===== src/rtl/rrf_alloc_mw.sv =====
// Rename-register-file allocator: multi-wide circular free list with in-order commit
// reclaim and flush rollback of speculative allocations.
module rrf_alloc_mw #(
    parameter int unsigned RRF_NUM = 64,
    parameter int unsigned ALLOC_W = 2,
    parameter int unsigned COM_W   = 2,
    localparam int unsigned RRF_SEL = $clog2(RRF_NUM),
    localparam int unsigned CNT_W   = $clog2(COM_W + 1),
    localparam int unsigned REQ_CW  = $clog2(ALLOC_W + 1)
) (
    input  logic                       clk_i,
    input  logic                       reset_i,
    input  logic [ALLOC_W-1:0]         req_en_i,
    input  logic                       stall_dp_i,
    input  logic [CNT_W-1:0]           com_inst_num_i,
    input  logic                       flush_i,
    output logic                       rrf_allocatable_o,
    output logic                       alloc_fire_o,
    output logic [ALLOC_W*RRF_SEL-1:0] dst_rrftag_o,
    output logic [ALLOC_W-1:0]         dst_valid_o,
    output logic [RRF_SEL:0]           freenum_o,
    output logic [RRF_SEL-1:0]         rrfptr_o,
    output logic [RRF_SEL-1:0]         comptr_o,
    output logic                       rrfcyc_o,
    output logic                       nextrrfcyc_o,
    output logic                       com_err_o
);

    localparam logic [RRF_SEL:0] NumEnt = (RRF_SEL + 1)'(RRF_NUM);

    logic [RRF_SEL-1:0] rrfptr_q, rrfptr_d, comptr_q, comptr_d;
    logic [RRF_SEL:0]   freenum_q, freenum_d;
    logic               rrfcyc_q, rrfcyc_d, comcyc_q, comcyc_d, com_err_q, com_err_d;

    logic [REQ_CW-1:0]  ofs;
    logic [REQ_CW-1:0]  reqcnt;
    logic [RRF_SEL:0]   reqcnt_ext, occupied, com_req, com_amt, alloc_amt;
    logic [RRF_SEL:0]   rrf_sum, com_sum;
    logic               over_com;

    // Each slot's tag is offset by the number of enabled slots below it.
    always_comb begin
        ofs          = '0;
        dst_rrftag_o = '0;
        for (int k = 0; k < int'(ALLOC_W); k++) begin
            dst_rrftag_o[k*RRF_SEL +: RRF_SEL] = rrfptr_q + RRF_SEL'(ofs);
            ofs = ofs + REQ_CW'(req_en_i[k]);
        end
        reqcnt = ofs;
    end

    always_comb begin
        reqcnt_ext        = (RRF_SEL + 1)'(reqcnt);
        rrf_allocatable_o = (freenum_q >= reqcnt_ext);
        alloc_fire_o      = rrf_allocatable_o & ~stall_dp_i & ~flush_i & (reqcnt != '0);
        dst_valid_o       = req_en_i & {ALLOC_W{alloc_fire_o}};
        alloc_amt         = alloc_fire_o ? reqcnt_ext : '0;

        occupied = NumEnt - freenum_q;
        com_req  = (RRF_SEL + 1)'(com_inst_num_i);
        over_com = (com_req > occupied);
        com_amt  = over_com ? occupied : com_req;

        // Sums stay below 2*RRF_NUM, so the top bit flags a pointer wrap.
        rrf_sum      = {1'b0, rrfptr_q} + reqcnt_ext;
        nextrrfcyc_o = alloc_fire_o & rrf_sum[RRF_SEL];
        com_sum      = {1'b0, comptr_q} + com_amt;
        comptr_d     = com_sum[RRF_SEL-1:0];
        comcyc_d     = comcyc_q ^ com_sum[RRF_SEL];
        com_err_d    = com_err_q | over_com;

        if (flush_i) begin
            rrfptr_d  = comptr_d;
            rrfcyc_d  = comcyc_d;
            freenum_d = NumEnt;
        end else begin
            rrfptr_d  = alloc_fire_o ? rrf_sum[RRF_SEL-1:0] : rrfptr_q;
            rrfcyc_d  = rrfcyc_q ^ nextrrfcyc_o;
            freenum_d = freenum_q - alloc_amt + com_amt;
        end
    end

    always_ff @(posedge clk_i or posedge reset_i) begin
        if (reset_i) begin
            rrfptr_q  <= '0;
            comptr_q  <= '0;
            freenum_q <= NumEnt;
            rrfcyc_q  <= 1'b0;
            comcyc_q  <= 1'b0;
            com_err_q <= 1'b0;
        end else begin
            rrfptr_q  <= rrfptr_d;
            comptr_q  <= comptr_d;
            freenum_q <= freenum_d;
            rrfcyc_q  <= rrfcyc_d;
            comcyc_q  <= comcyc_d;
            com_err_q <= com_err_d;
        end
    end

    assign freenum_o = freenum_q;
    assign rrfptr_o  = rrfptr_q;
    assign comptr_o  = comptr_q;
    assign rrfcyc_o  = rrfcyc_q;
    assign com_err_o = com_err_q;

endmodule


===== config.mk =====
export PLATFORM = ihp-sg13g2
export DESIGN_NAME = rrf_alloc_mw
export DESIGN_NICKNAME = d
export VERILOG_FILES = /design/src/rtl/rrf_alloc_mw.sv
export SDC_FILE = /design/constraint.sdc
export NUM_CORES = 1
export LEC_CHECK = 0
export BUFFER_PORTS_ARGS = -buffer_cell sg13g2_buf_4
export CORE_AREA = 20 20 110 113
export DETAILED_ROUTE_END_ITERATION = 8
export DIE_AREA = 0 0 130 133
export GPL_TIMING_DRIVEN = 0
export PLACE_DENSITY = 0.76
export RECOVER_POWER = 25
export SLEW_MARGIN = 20
export SYNTH_ARGS = -nofsm -noshare
export SYNTH_HDL_FRONTEND = slang
export SYNTH_SLANG_ARGS = --single-unit

===== constraint.sdc =====
create_clock -name clk_i -period 2.06 [get_ports clk_i]
set_clock_uncertainty 0.2 [all_clocks]
set_input_delay 0.412 -clock clk_i [delete_from_list [all_inputs] [get_ports clk_i]]
set_output_delay 0.412 -clock clk_i [all_outputs]
set_load 0.005 [all_outputs]

==> metrics.sh, run 1 <==
WELL_TAP_CELL_COUNT=0
FINAL.FILL_COUNT=403
DESIGN.DIE.AREA_UM2=17290
SYNTH_CELLS=317
LIBRARY_CELL_WITH_THE_HIGHEST_INSTANCE_COUNT_AFTER_SYNTHESIS='nand2_1'
TOTAL_POWER_PER_UNIT_CELL_AREA_nW_PER_UM2=603.1
CRITICAL_PATH.STARTPOINT_TYPE='flip-flop'
VIASPERCELL=6.617
TRITONCTS_NUM_SINKS=22
BUFS_ON_LONGEST_CLOCK_PATH=2
HOLD_CLASS='reg -> reg'
RUN_STATUS='finished, final reports clean'
CRITPATHMAXFANOUT=8
DRCVIOLATIONCOUNT=0
FINAL.PERIOD_UTILIZATION=0.9574
DIE-WIDTH_UM=130
CTS_MAX_LEVEL=2
SYNTHESIS.NETS=325
DPL.HPWL_UM=8102
ROOT_BUFFER='buf_4'
SYNTH.TOP_CELLS.BY_COUNT='nand2_1 (32), nor2_1 (30), dfrbpq_1 (22), nor4_1 (22), nor3_1 (20)'
SYNTH.YOSYS.SEQ_AREA_SHARE=0.2673
LAYOUT_SETUP_WS_NS=0.08779
SLEW-LIMIT-HEADROOM=0.8905
GRTUSAGETOTAL=0.08320
WORST_SKEW_PAIR.LATE_LATENCY_NS=0.20
FINAL_MAX_SLEW_VIOL_COUNT=0
AREA_DELTA_SYNTH_FINAL_PCT=33.12
TOP_LEVEL_PORTS=46
SYNTHTOPCELLSBYAREA='dfrbpq_1 (27%), nor4_1 (5.9%), nand2_1 (5.8%), nor2_1 (5.4%), a221oi_1 (5.0%)'
IRDROPWORSTVDD_V=0.008607
CTS_TREE='built'
FIRST_ITER_VIOLATIONS=333
WORST-SLEW-PIN-TRANSITION_NS=0.2744
SYN-CELL-AREA_UM2=4032
SEQ_AREA_UM2=1090
TIMING_HOLD_VIOLATIONS_FINAL=0
CRITPATHREQUIREDTIME_NS=1.94
SYNTH_TOP_AREA_CELL='dfrbpq_1'
TOTALWIRELENGTH_UM=10920
CTS-BUFFERS-INSERTED=5
YS_WARN_COUNT=1
DETAILROUTE.VIA_COUNT=2819
FINAL-INSTANCE-COUNT-EXCL-FILL=426
WORSTPATHCELLLIST='buf_8 > and3_1 > buf_8 > buf_1 > a221oi_1 > nand3b_1 > a221oi_1 > buf_2 > buf_4 > nor2b_1 > nor4_1 > nor3_1'
NUM-NETS-FINAL=434
IO_BUFFER_COUNT=42
CLKTRANSATPATHREGS_NS=0.05
CRIT_PATH_MAX_INCR_DELAY_NS=0.26
DIEHEIGHT_UM=133
CRITICAL_PATH.SLOWEST_CELL='a221oi_1'
GRT_MAX_DEGREE=9
NUMBER_OF_DETAILED_ROUTE_ITERATIONS_IN_THE_FIRST_PASS=4
LAYOUT-DRIVE-GT1-SHARE=0.2347
GLOBALROUTEOVERFLOWTOTAL=0
TOTAL_LEAKAGE_POWER_nW=186.7
PLACE.DETAILED.INSTANCES=377
CRITICALPATHCATEGORY='reg -> reg'
POSTSYNTHREGISTERBITS=22
VIA_COUNT_OF_THE_FIRST_GLOBAL_ROUTING_PASS=2705
SETUP_REPAIR_AFTER_GLOBAL_ROUTING_MISSED_ITS_MARGIN='yes'
SYNTH_TOP_FLOP_CELL='dfrbpq_1'
GLOBALPLACE.CONGESTION=0.5715
FINAL.MIN_CLOCK_PERIOD_NS=1.972
N_ANTENNA_CELL=0
POSTROUTEANTENNANETS=0
WORST_SLACK_AFTER_DETAILED_PLACEMENT_NS=-0.4296
CORE_AREA_UM2=7804
GRT_FIRST_PASS_WIRELENGTH_UM=16780
POST_CTS_HOLD_BUFFER_COUNT=0
CRITICAL_PATH.ENDPOINT_TYPE='flip-flop'
DESIGN_POWER_TOTAL_mW=3.237
DRV_CAP=0
SETUP_VIOL_COUNT_FINAL=0
START_UTIL=0.5166
CRITICAL_PATH_ARRIVAL_NS=1.86
FMAX_GHz=0.5070
ROWS=23
SYN_AVG_CELL_AREA_UM2=12.72
ANTENNA_FOUND_INITIAL=0
MULTI_INPUT_COMBINATIONAL_CELL_AREA_UM2=2680
NETLIST.AREA_LEADER.SHARE=0.2673
WL_PER_CELL_UM=25.64
SYNTH_CELL_TYPE_COUNT=35
DRV_FANOUT=0
WORST_REG2REG_SETUP_SLACK_NS=0.09
[state kept, by name, summed over array words and instances (netlist names)]
register and cells:
freenum_o 7, comptr_o 6, rrfptr_o 6, com_err_o 1, comcyc_q 1, rrfcyc_o 1
[per-layer routing]
layer   up-vias  wire length (um)  GRT usage
Metal1     1375                 -          -
Metal5        -                 0          0
Metal4        0               865  0.0002769
Metal3      148              4728     0.1274
Metal2     1296              5329     0.2182
[metrics by stage]
stage / util / cell area [um^2] / TNS (ns) / hold slack (ns)
final: 0.6877 / 5367 / 0 / 0.08152
after global routing: 0.6877 / 5367 / -0.07863 / 0.1113
after CTS: 0.6510 / 5080 / -0.001628 / 0.09259
after detailed placement: 0.6115 / 4772 / -5.571 / 0.07788
after global placement: 0.5947 / 4641 / -0.8992 / 0.07477
after floorplan: - / 4032 / 0 / 0.06701
[final timing paths]
check                                  start            to  depth (start not counted)
min in group asynchronous            reset_i  freenum_o[6]                          3
worst min register to register     com_err_o     com_err_o                          2
worst max register to register  freenum_o[3]   rrfptr_o[2]                         12
worst max-delay path            freenum_o[3]   rrfptr_o[2]                         12
worst min-delay path               com_err_o     com_err_o                          2
max in group asynchronous            reset_i   rrfptr_o[4]                          4
[layout make-up]
type,instances,area share
Sequential cell,22,0.2032
Timing Repair Buffer,104,0.2218
Inverter,15,0.01521
Buffer,23,0.04496
Clock buffer,5,0.01352
Clock inverter,2,0.002028
Multi-Input combinational cell,255,0.4993
[critical path: cells and delay by family (launching register included)]
| kind | cells | cell delay (ns) |
|---|---|---|
| buf+inv | 5 | 0.55 |
| simple gates | 5 | 0.52 |
| compound gates | 2 | 0.39 |
| flops | 1 | 0.20 |
[layout by cell type (no fill, tap or decap), drive strengths merged, types with 8 or more instances in the layout]
cell type,count
nor2,31
nand3,16
buf,128
nor3,26
inv,17
nand2,33
a21oi,13
dfrbpq,22
o21ai,14
xnor2,13
nor4,24
a221oi,14
and2,16
and3,8
[repair_timing]
item                                    in CTS  in global routing
cloned                                       0                  0
endpoints found under the setup margin      19                 18
setup buffers                               20                 24
resized for setup                           14                 28
pin swaps                                   12                 15
[cell families (layout without fill, tap and decap cells)]
family	count (synthesis)	in the layout	synth area share
buffers and inverters	40	149	0.08056
AOI/OAI and AO/OA	53	53	0.1476
DFF	22	22	0.2673
and+or+nand+nor	183	183	0.4361
xor gates and xnor gates	19	19	0.06841
[power by group]
group          switching (mW)  internal (mW)  total, mW
logic                   0.998           1.00       2.00
clock network           0.109         0.0927      0.202
registers               0.184          0.854       1.04
Power figures use the tool's default switching activity.
==> inputs of run 2 (changes only) <==
--- a/config.mk
+++ b/config.mk
@@ -5,10 +5,11 @@
 export SDC_FILE = /design/constraint.sdc
 export NUM_CORES = 1
 export LEC_CHECK = 0
+export ABC_AREA = 1
 export BUFFER_PORTS_ARGS = -buffer_cell sg13g2_buf_4
-export CORE_AREA = 20 20 110 113
+export CORE_AREA = 20 20 98 101
 export DETAILED_ROUTE_END_ITERATION = 8
-export DIE_AREA = 0 0 130 133
+export DIE_AREA = 0 0 118 121
 export GPL_TIMING_DRIVEN = 0
 export PLACE_DENSITY = 0.76
 export RECOVER_POWER = 25
==> run 2 against run 1 <==
Compared with the run above: clock power decreased by 6%; design area decreased by 31%; total power decreased by 30%; flip-flop and latch count unchanged; area after synthesis decreased by 29%; combinational power decreased by 46%; die area decreased by 17%; core utilization decreased by 6.0 points; critical endpoint is now nextrrfcyc_o.
==> metrics.sh, run 2 <==
METAL4_DEMAND_TO_CAPACITY_SHARE_IN_GLOBAL_ROUTING=0
ANTENNA_FOUND_INITIAL=0
CTS_TREE='built'
FINAL_MAX_SLEW_VIOL_COUNT=0
SYNTH_CELL_TYPE_COUNT=27
CRITICAL_PATH.ENDPOINT_TYPE='output port'
DRV_FANOUT=0
POSTSYNTHREGISTERBITS=22
MULTI_INPUT_COMBINATIONAL_CELL_AREA_UM2=1488
DPL.HPWL_UM=4685
DESIGN_POWER_TOTAL_mW=2.257
GRTUSAGETOTAL=0.05499
HOLD_PATH_DEPTH=1
SYNTH.TOP_CELLS.BY_COUNT='inv_1 (31), nand2_1 (26), dfrbpq_1 (22)'
BUFS_ON_LONGEST_CLOCK_PATH=2
WORST-SLEW-PIN-TRANSITION_NS=0.2512
PLACED_AREA_UM2=3544
WL_PER_CELL_UM=19.95
GLOBALPLACE.CONGESTION=0.5130
CRITICALPATHCATEGORY='in -> out'
ROWS=20
FINALINSTANCEAREA_UM2=3692
VIASPERCELL=5.100
POSTROUTEANTENNANETS=0
POST_CTS_HOLD_BUFFER_COUNT=0
DRCVIOLATIONCOUNT=0
TOP_LEVEL_PORTS=46
SYNTHESIS.NETS=223
WORSTREGTOREGCELLS=15
MOSTFREQUENTLAYOUTCELL='buf_4'
IRDROPWORSTVDD_V=0.004845
TOTALWIRELENGTH_UM=5565
CORE_AREA_UM2=5879
GRT_UTIL_METAL3=0.08156
SYNTHTOPCELLSBYAREA='dfrbpq_1 (38%), nand2_1 (6.6%), inv_1 (5.9%), nand2_2 (5.7%), xor2_1 (5.6%)'
CRITICAL_PATH_ARRIVAL_NS=1.38
DETAILROUTE.VIA_COUNT=1423
TOTAL_LEAKAGE_POWER_nW=157.2
SYNTH_TOP_AREA_CELL='dfrbpq_1'
SLEW-LIMIT-HEADROOM=0.8998
NETLIST.AREA_LEADER.SHARE=0.3786
YS_WARN_COUNT=1
SYNTH_TOP_FLOP_CELL='dfrbpq_1'
WELL_TAP_CELL_COUNT=0
WORST_SKEW_PAIR.LATE_LATENCY_NS=0.19
FINAL.PERIOD_UTILIZATION=0.9677
SYN-CELL-AREA_UM2=2847
SYN_AVG_CELL_AREA_UM2=13.24
SYNTH_CELLS=215
CRITICAL_PATH.STARTPOINT_TYPE='primary input'
DRV_CAP=0
CLKTRANSATPATHREGS_NS=0.04
VIA_COUNT_OF_THE_FIRST_GLOBAL_ROUTING_PASS=1485
LAYOUT.CELLS.MOST_COMMON_LIST='buf_4 (38), inv_1 (33), nand2_1 (26)'
START_UTIL=0.4843
DIEHEIGHT_UM=121
DIE-WIDTH_UM=118
FIRST_ITER_VIOLATIONS=61
NUMBER_OF_DETAILED_ROUTE_ITERATIONS_IN_THE_FIRST_PASS=4
AREA_DELTA_SYNTH_FINAL_PCT=29.70
LAYOUT-DRIVE-GT1-SHARE=0.2867
HOLD_CLASS='reg -> reg'
TRITONCTS_NUM_SINKS=22
SYNTH.YOSYS.SEQ_AREA_SHARE=0.3786
NUM-NETS-FINAL=287
GRT-BUSIEST-LAYER='Metal2'
CTS-BUFFERS-INSERTED=5
CRITPATHREQUIREDTIME_NS=1.45
SEQ_AREA_UM2=1083
GLOBALROUTEOVERFLOWTOTAL=0
SETUP_VIOL_COUNT_FINAL=0
TIMING_HOLD_VIOLATIONS_FINAL=0
IO_BUFFER_COUNT=45
TOTAL_POWER_PER_UNIT_CELL_AREA_nW_PER_UM2=611.3
CRITPATHMAXFANOUT=4
FINAL.FILL_COUNT=328
DESIGN.DIE.AREA_UM2=14280
GRT_FIRST_PASS_WIRELENGTH_UM=8791
LARGEST_REGISTER_FF_COUNT=7
FMAX_GHz=0.5017
RUN_STATUS='finished, final reports clean'
GRT_MAX_DEGREE=9
CTS_MAX_LEVEL=2
N_ANTENNA_CELL=0
LIBRARY_CELL_WITH_THE_HIGHEST_INSTANCE_COUNT_AFTER_SYNTHESIS='inv_1'
ROOT_BUFFER='buf_4'
FINAL.MIN_CLOCK_PERIOD_NS=1.993
GRT_UTIL_METAL2=0.1480
-- run 2: cell types whose count changed after synthesis, sizes merged, moves of 5 or more --
cell    change
a221oi     -13
a22oi       -6
and2       -15
and3        -7
buf        -17
inv        +22
nand2       +8
nand4       -5
nor3       -15
nor4       -24
o21ai       -7
or2         -5
xor2        +5
-- run 2: report_power, final --
group | switching [mW] | internal, mW
clock network | 0.0978 | 0.0925
registers | 0.130 | 0.852
logic | 0.504 | 0.581
-- run 2: per-layer routing --
metal	wire, um	up-vias
Metal5	0	-
Metal4	47	0
Metal2	3257	602
Metal1	-	806
Metal3	2260	15
-- run 2: logic make-up after synthesis --
logic type,Yosys count,synth area share
AO/OA/AOI/OAI,23,0.08158
XOR/XNOR,21,0.1071
buffers and inverters,45,0.1001
flip-flops,22,0.3786
AND/OR/NAND/NOR,104,0.3327
-- run 2: worst paths after layout --
kind                                 to         start  slack [ns]
max                        nextrrfcyc_o   req_en_i[0]        0.07
max reg2reg                    rrfcyc_o  freenum_o[1]        0.25
min                           com_err_o     com_err_o        0.08
min in group asynchronous  freenum_o[2]       reset_i        0.62
max in group asynchronous   comptr_o[2]       reset_i        0.49
min reg2reg                   com_err_o     com_err_o        0.08
-- run 2: timing repair --
item,4_1_cts,5_1_grt
setup buffers,1,5
endpoints found under the setup margin,1,1
hold endpoints to repair,0,0
gates resized for setup,4,5
pin swaps,2,5
-- run 2: through the flow --
step | utilization | setup WS, ns | cells | hold slack (ns) | TNS (ns)
floorplan | - | 0.2929 | 215 | 0.07081 | 0
global placement | 0.5954 | -0.02095 | 260 | 0.07623 | -0.02095
detailed placement | 0.6028 | -0.1030 | 266 | 0.07875 | -0.3618
CTS | 0.6204 | 0.01033 | 274 | 0.09072 | 0
global route | 0.6281 | -0.008544 | 279 | 0.09022 | -0.008544
finish | 0.6281 | 0.06662 | 279 | 0.08239 | 0
-- run 2: layout make-up --
cell class | instances | share of cell area
buffer | 8 | 0.01769
clock buffer | 5 | 0.01966
clock inverter | 2 | 0.002948
inverter | 37 | 0.06044
multi-input combinational | 148 | 0.4029
sequential | 22 | 0.2934
timing repair buffer | 57 | 0.2029
-- run 2: critical path, cell delays in order --
cell     delay (ns)
buf_4          0.08
nand2_2        0.09
inv_4          0.05
a21oi_1        0.06
nor2_1         0.09
inv_1          0.05
nor2_1         0.06
inv_1          0.05
nor3_2         0.10
inv_1          0.06
nor2_2         0.07
inv_2          0.04
nor2_2         0.06
buf_4          0.10
==> inputs of run 3 (changes only) <==
--- a/config.mk
+++ b/config.mk
@@ -7,11 +7,11 @@
 export LEC_CHECK = 0
 export ABC_AREA = 1
 export BUFFER_PORTS_ARGS = -buffer_cell sg13g2_buf_4
-export CORE_AREA = 20 20 98 101
+export CORE_AREA = 20 20 92 95
 export DETAILED_ROUTE_END_ITERATION = 8
-export DIE_AREA = 0 0 118 121
+export DIE_AREA = 0 0 112 115
 export GPL_TIMING_DRIVEN = 0
-export PLACE_DENSITY = 0.76
+export PLACE_DENSITY = 0.84
 export RECOVER_POWER = 25
 export SLEW_MARGIN = 20
 export SYNTH_ARGS = -nofsm -noshare
==> constraint.sdc (replaced) <==
create_clock -name clk_i -period 2.4 [get_ports clk_i]
set_clock_uncertainty 0.2 [all_clocks]
set_input_delay 0.48 -clock clk_i [delete_from_list [all_inputs] [get_ports clk_i]]
set_output_delay 0.48 -clock clk_i [all_outputs]
set_load 0.005 [all_outputs]
==> run 3 against run 2 <==
Compared with the run above: clock power decreased by 14%; critical path depth decreased by 1; via count increased by 0.77%; total power decreased by 15%; die area decreased by 9.8%; global-route usage increased by 0.69 points; sequential share of layout area increased by 0.41 points; combinational power decreased by 15%; worst setup slack improved by 0.050 ns; design area decreased by 1.9%; final cell count decreased by 2.2%; sequential power decreased by 15%; largest cell class unchanged.
==> metrics.sh, run 3 (synthesis results as in run 2) <==
WL_METAL4_UM=143
POSTROUTEANTENNANETS=0
DIE-WIDTH_UM=112
POST-ROUTE-UTIL=0.7054
GRT_FIRST_PASS_WIRELENGTH_UM=8690
FINAL.PERIOD_UTILIZATION=0.9516
WORST_SKEW_PAIR.LATE_LATENCY_NS=0.19
TOTAL_LEAKAGE_POWER_nW=112.5
WELL_TAP_CELL_COUNT=0
SLEW-LIMIT-HEADROOM=0.9028
LAYOUT-DRIVE-GT1-SHARE=0.2711
TIMING_HOLD_VIOLATIONS_FINAL=0
SETUP_REPAIR_AFTER_GLOBAL_ROUTING_MISSED_ITS_MARGIN='no'
ROWS=19
SETUP_VIOL_COUNT_FINAL=0
METAL2_WIRE_LENGTH_UM=3108
FINALINSTANCEAREA_UM2=3623
TOP_LAYER_USED='Metal4'
AREA_DELTA_SYNTH_FINAL_PCT=27.28
GRT_MAX_DEGREE=9
HOLD_WS_NS=0.08196
CRITICAL_PATH.STARTPOINT_TYPE='primary input'
START_UTIL=0.5542
DESIGN.DIE.AREA_UM2=12880
MOSTFREQUENTLAYOUTCELL='buf_4'
CRITICALPATHCATEGORY='in -> out'
DIEHEIGHT_UM=115
POST_CTS.RESIZED_INSTANCES=0
GLOBALROUTEOVERFLOWTOTAL=0
TOTAL_POWER_PER_UNIT_CELL_AREA_nW_PER_UM2=532.5
VIA_COUNT_OF_THE_FIRST_GLOBAL_ROUTING_PASS=1393
CRITICAL_PATH_ARRIVAL_NS=1.60
FMAX_GHz=0.4379
DESIGN_POWER_TOTAL_mW=1.930
VIASPERCELL=5.253
ROOT_BUFFER='buf_4'
POSTCTSSETUPBUFFERS=0
CRITICAL_PATH.ENDPOINT_TYPE='output port'
FIRST_ITER_VIOLATIONS=91
BUFS_ON_LONGEST_CLOCK_PATH=2
LARGEST_REGISTER_FF_COUNT=7
DRV_FANOUT=0
FINAL_MAX_SLEW_VIOL_COUNT=0
DETAILROUTE.VIA_COUNT=1434
CTS-BUFFERS-INSERTED=5
DRV_CAP=0
IO_BUFFER_COUNT=45
CORE_AREA_UM2=5137
FINAL.MIN_CLOCK_PERIOD_NS=2.284
CTS_TREE='built'
GLOBALPLACE.CONGESTION=0.5145
DRCVIOLATIONCOUNT=0
WORST-SLEW-PIN-TRANSITION_NS=0.2438
IRDROPWORSTVDD_V=0.004373
NUMBER_OF_DETAILED_ROUTE_ITERATIONS_IN_THE_FIRST_PASS=4
CRITPATHREQUIREDTIME_NS=1.72
CRITPATHMAXFANOUT=8
DPL.HPWL_UM=4559
GRTUSAGETOTAL=0.06188
TRITONCTS_NUM_SINKS=22
LAYOUT.CELLS.MOST_COMMON_LIST='buf_4 (38), inv_1 (33), nand2_1 (27)'
SETUP_TOTAL_NEGATIVE_SLACK_NS=0
WL_PER_CELL_UM=19.79
CLKTRANSATPATHREGS_NS=0.04
ANTENNA_FOUND_INITIAL=0
HOLD_CLASS='reg -> reg'
TOTALWIRELENGTH_UM=5403
N_ANTENNA_CELL=0
PLACED_AREA_UM2=3544
METAL3WIRELENGTH_UM=2151
TOP_LEVEL_PORTS=46
NUM-NETS-FINAL=281
POST_CTS_HOLD_BUFFER_COUNT=0
CTS_MAX_LEVEL=2
RUN_STATUS='finished, final reports clean'
==> run 3: cell count changes in the layout (fill, tap and decap cells not counted), sizes merged <==
cell | before | now
dlygate4sd2 | 12 | 13
buf | 58 | 51
==> run 3: routing by layer <==
| layer | GRT usage | vias up |
|---|---|---|
| Metal5 | 0 | - |
| Metal4 | 0 | 0 |
| Metal3 | 0.08709 | 22 |
| Metal2 | 0.1738 | 612 |
| Metal1 | - | 800 |
==> run 3: report_power, final <==
group / switching [mW] / internal [mW] / total (mW)
logic: 0.431 / 0.499 / 0.930
registers: 0.110 / 0.727 / 0.837
clock network: 0.0834 / 0.0793 / 0.163
total: 0.624 / 1.31 / 1.93
==> run 3: layout make-up <==
class                      instances  area (um^2)
sequential                        22         1078
fill                             276         1513
clock inverter                     2        10.89
clock buffer                       5        72.58
multi-input combinational        148         1481
buffer                             8        65.32
timing repair buffer              51        696.7
inverter                          37        219.5
==> run 3: path summary, 6_finish.rpt <==
kind / slack (ns) / depth (start not counted) / endpoint / from
max in group asynchronous: 0.78 / 5 / comptr_o[2] / reset_i
min reg2reg: 0.08 / 1 / com_err_o / com_err_o
max reg2reg: 0.45 / 16 / freenum_o[5] / freenum_o[4]
min: 0.08 / 1 / com_err_o / com_err_o
max: 0.12 / 13 / nextrrfcyc_o / req_en_i[0]
min in group asynchronous: 0.68 / 3 / freenum_o[6] / reset_i
==> run 3: worst max-delay path, cell delays in order <==
cell and delay [ns]:
buf_4 0.08, inv_4 0.03, nand2_2 0.05, inv_2 0.03
nor3_2 0.11, nand2_2 0.09, buf_1 0.17, nor3_2 0.15
inv_1 0.05, nor2_1 0.09, inv_1 0.07, nor2_2 0.08
buf_4 0.11
==> run 3: per-stage QoR <==
step	cells	setup WS (ns)
2_1_floorplan	215	0.4969
3_3_place_gp	260	0.1896
3_5_place_dp	266	0.1093
4_1_cts	273	0.1060
5_1_grt	273	0.01555
6_report	273	0.1163
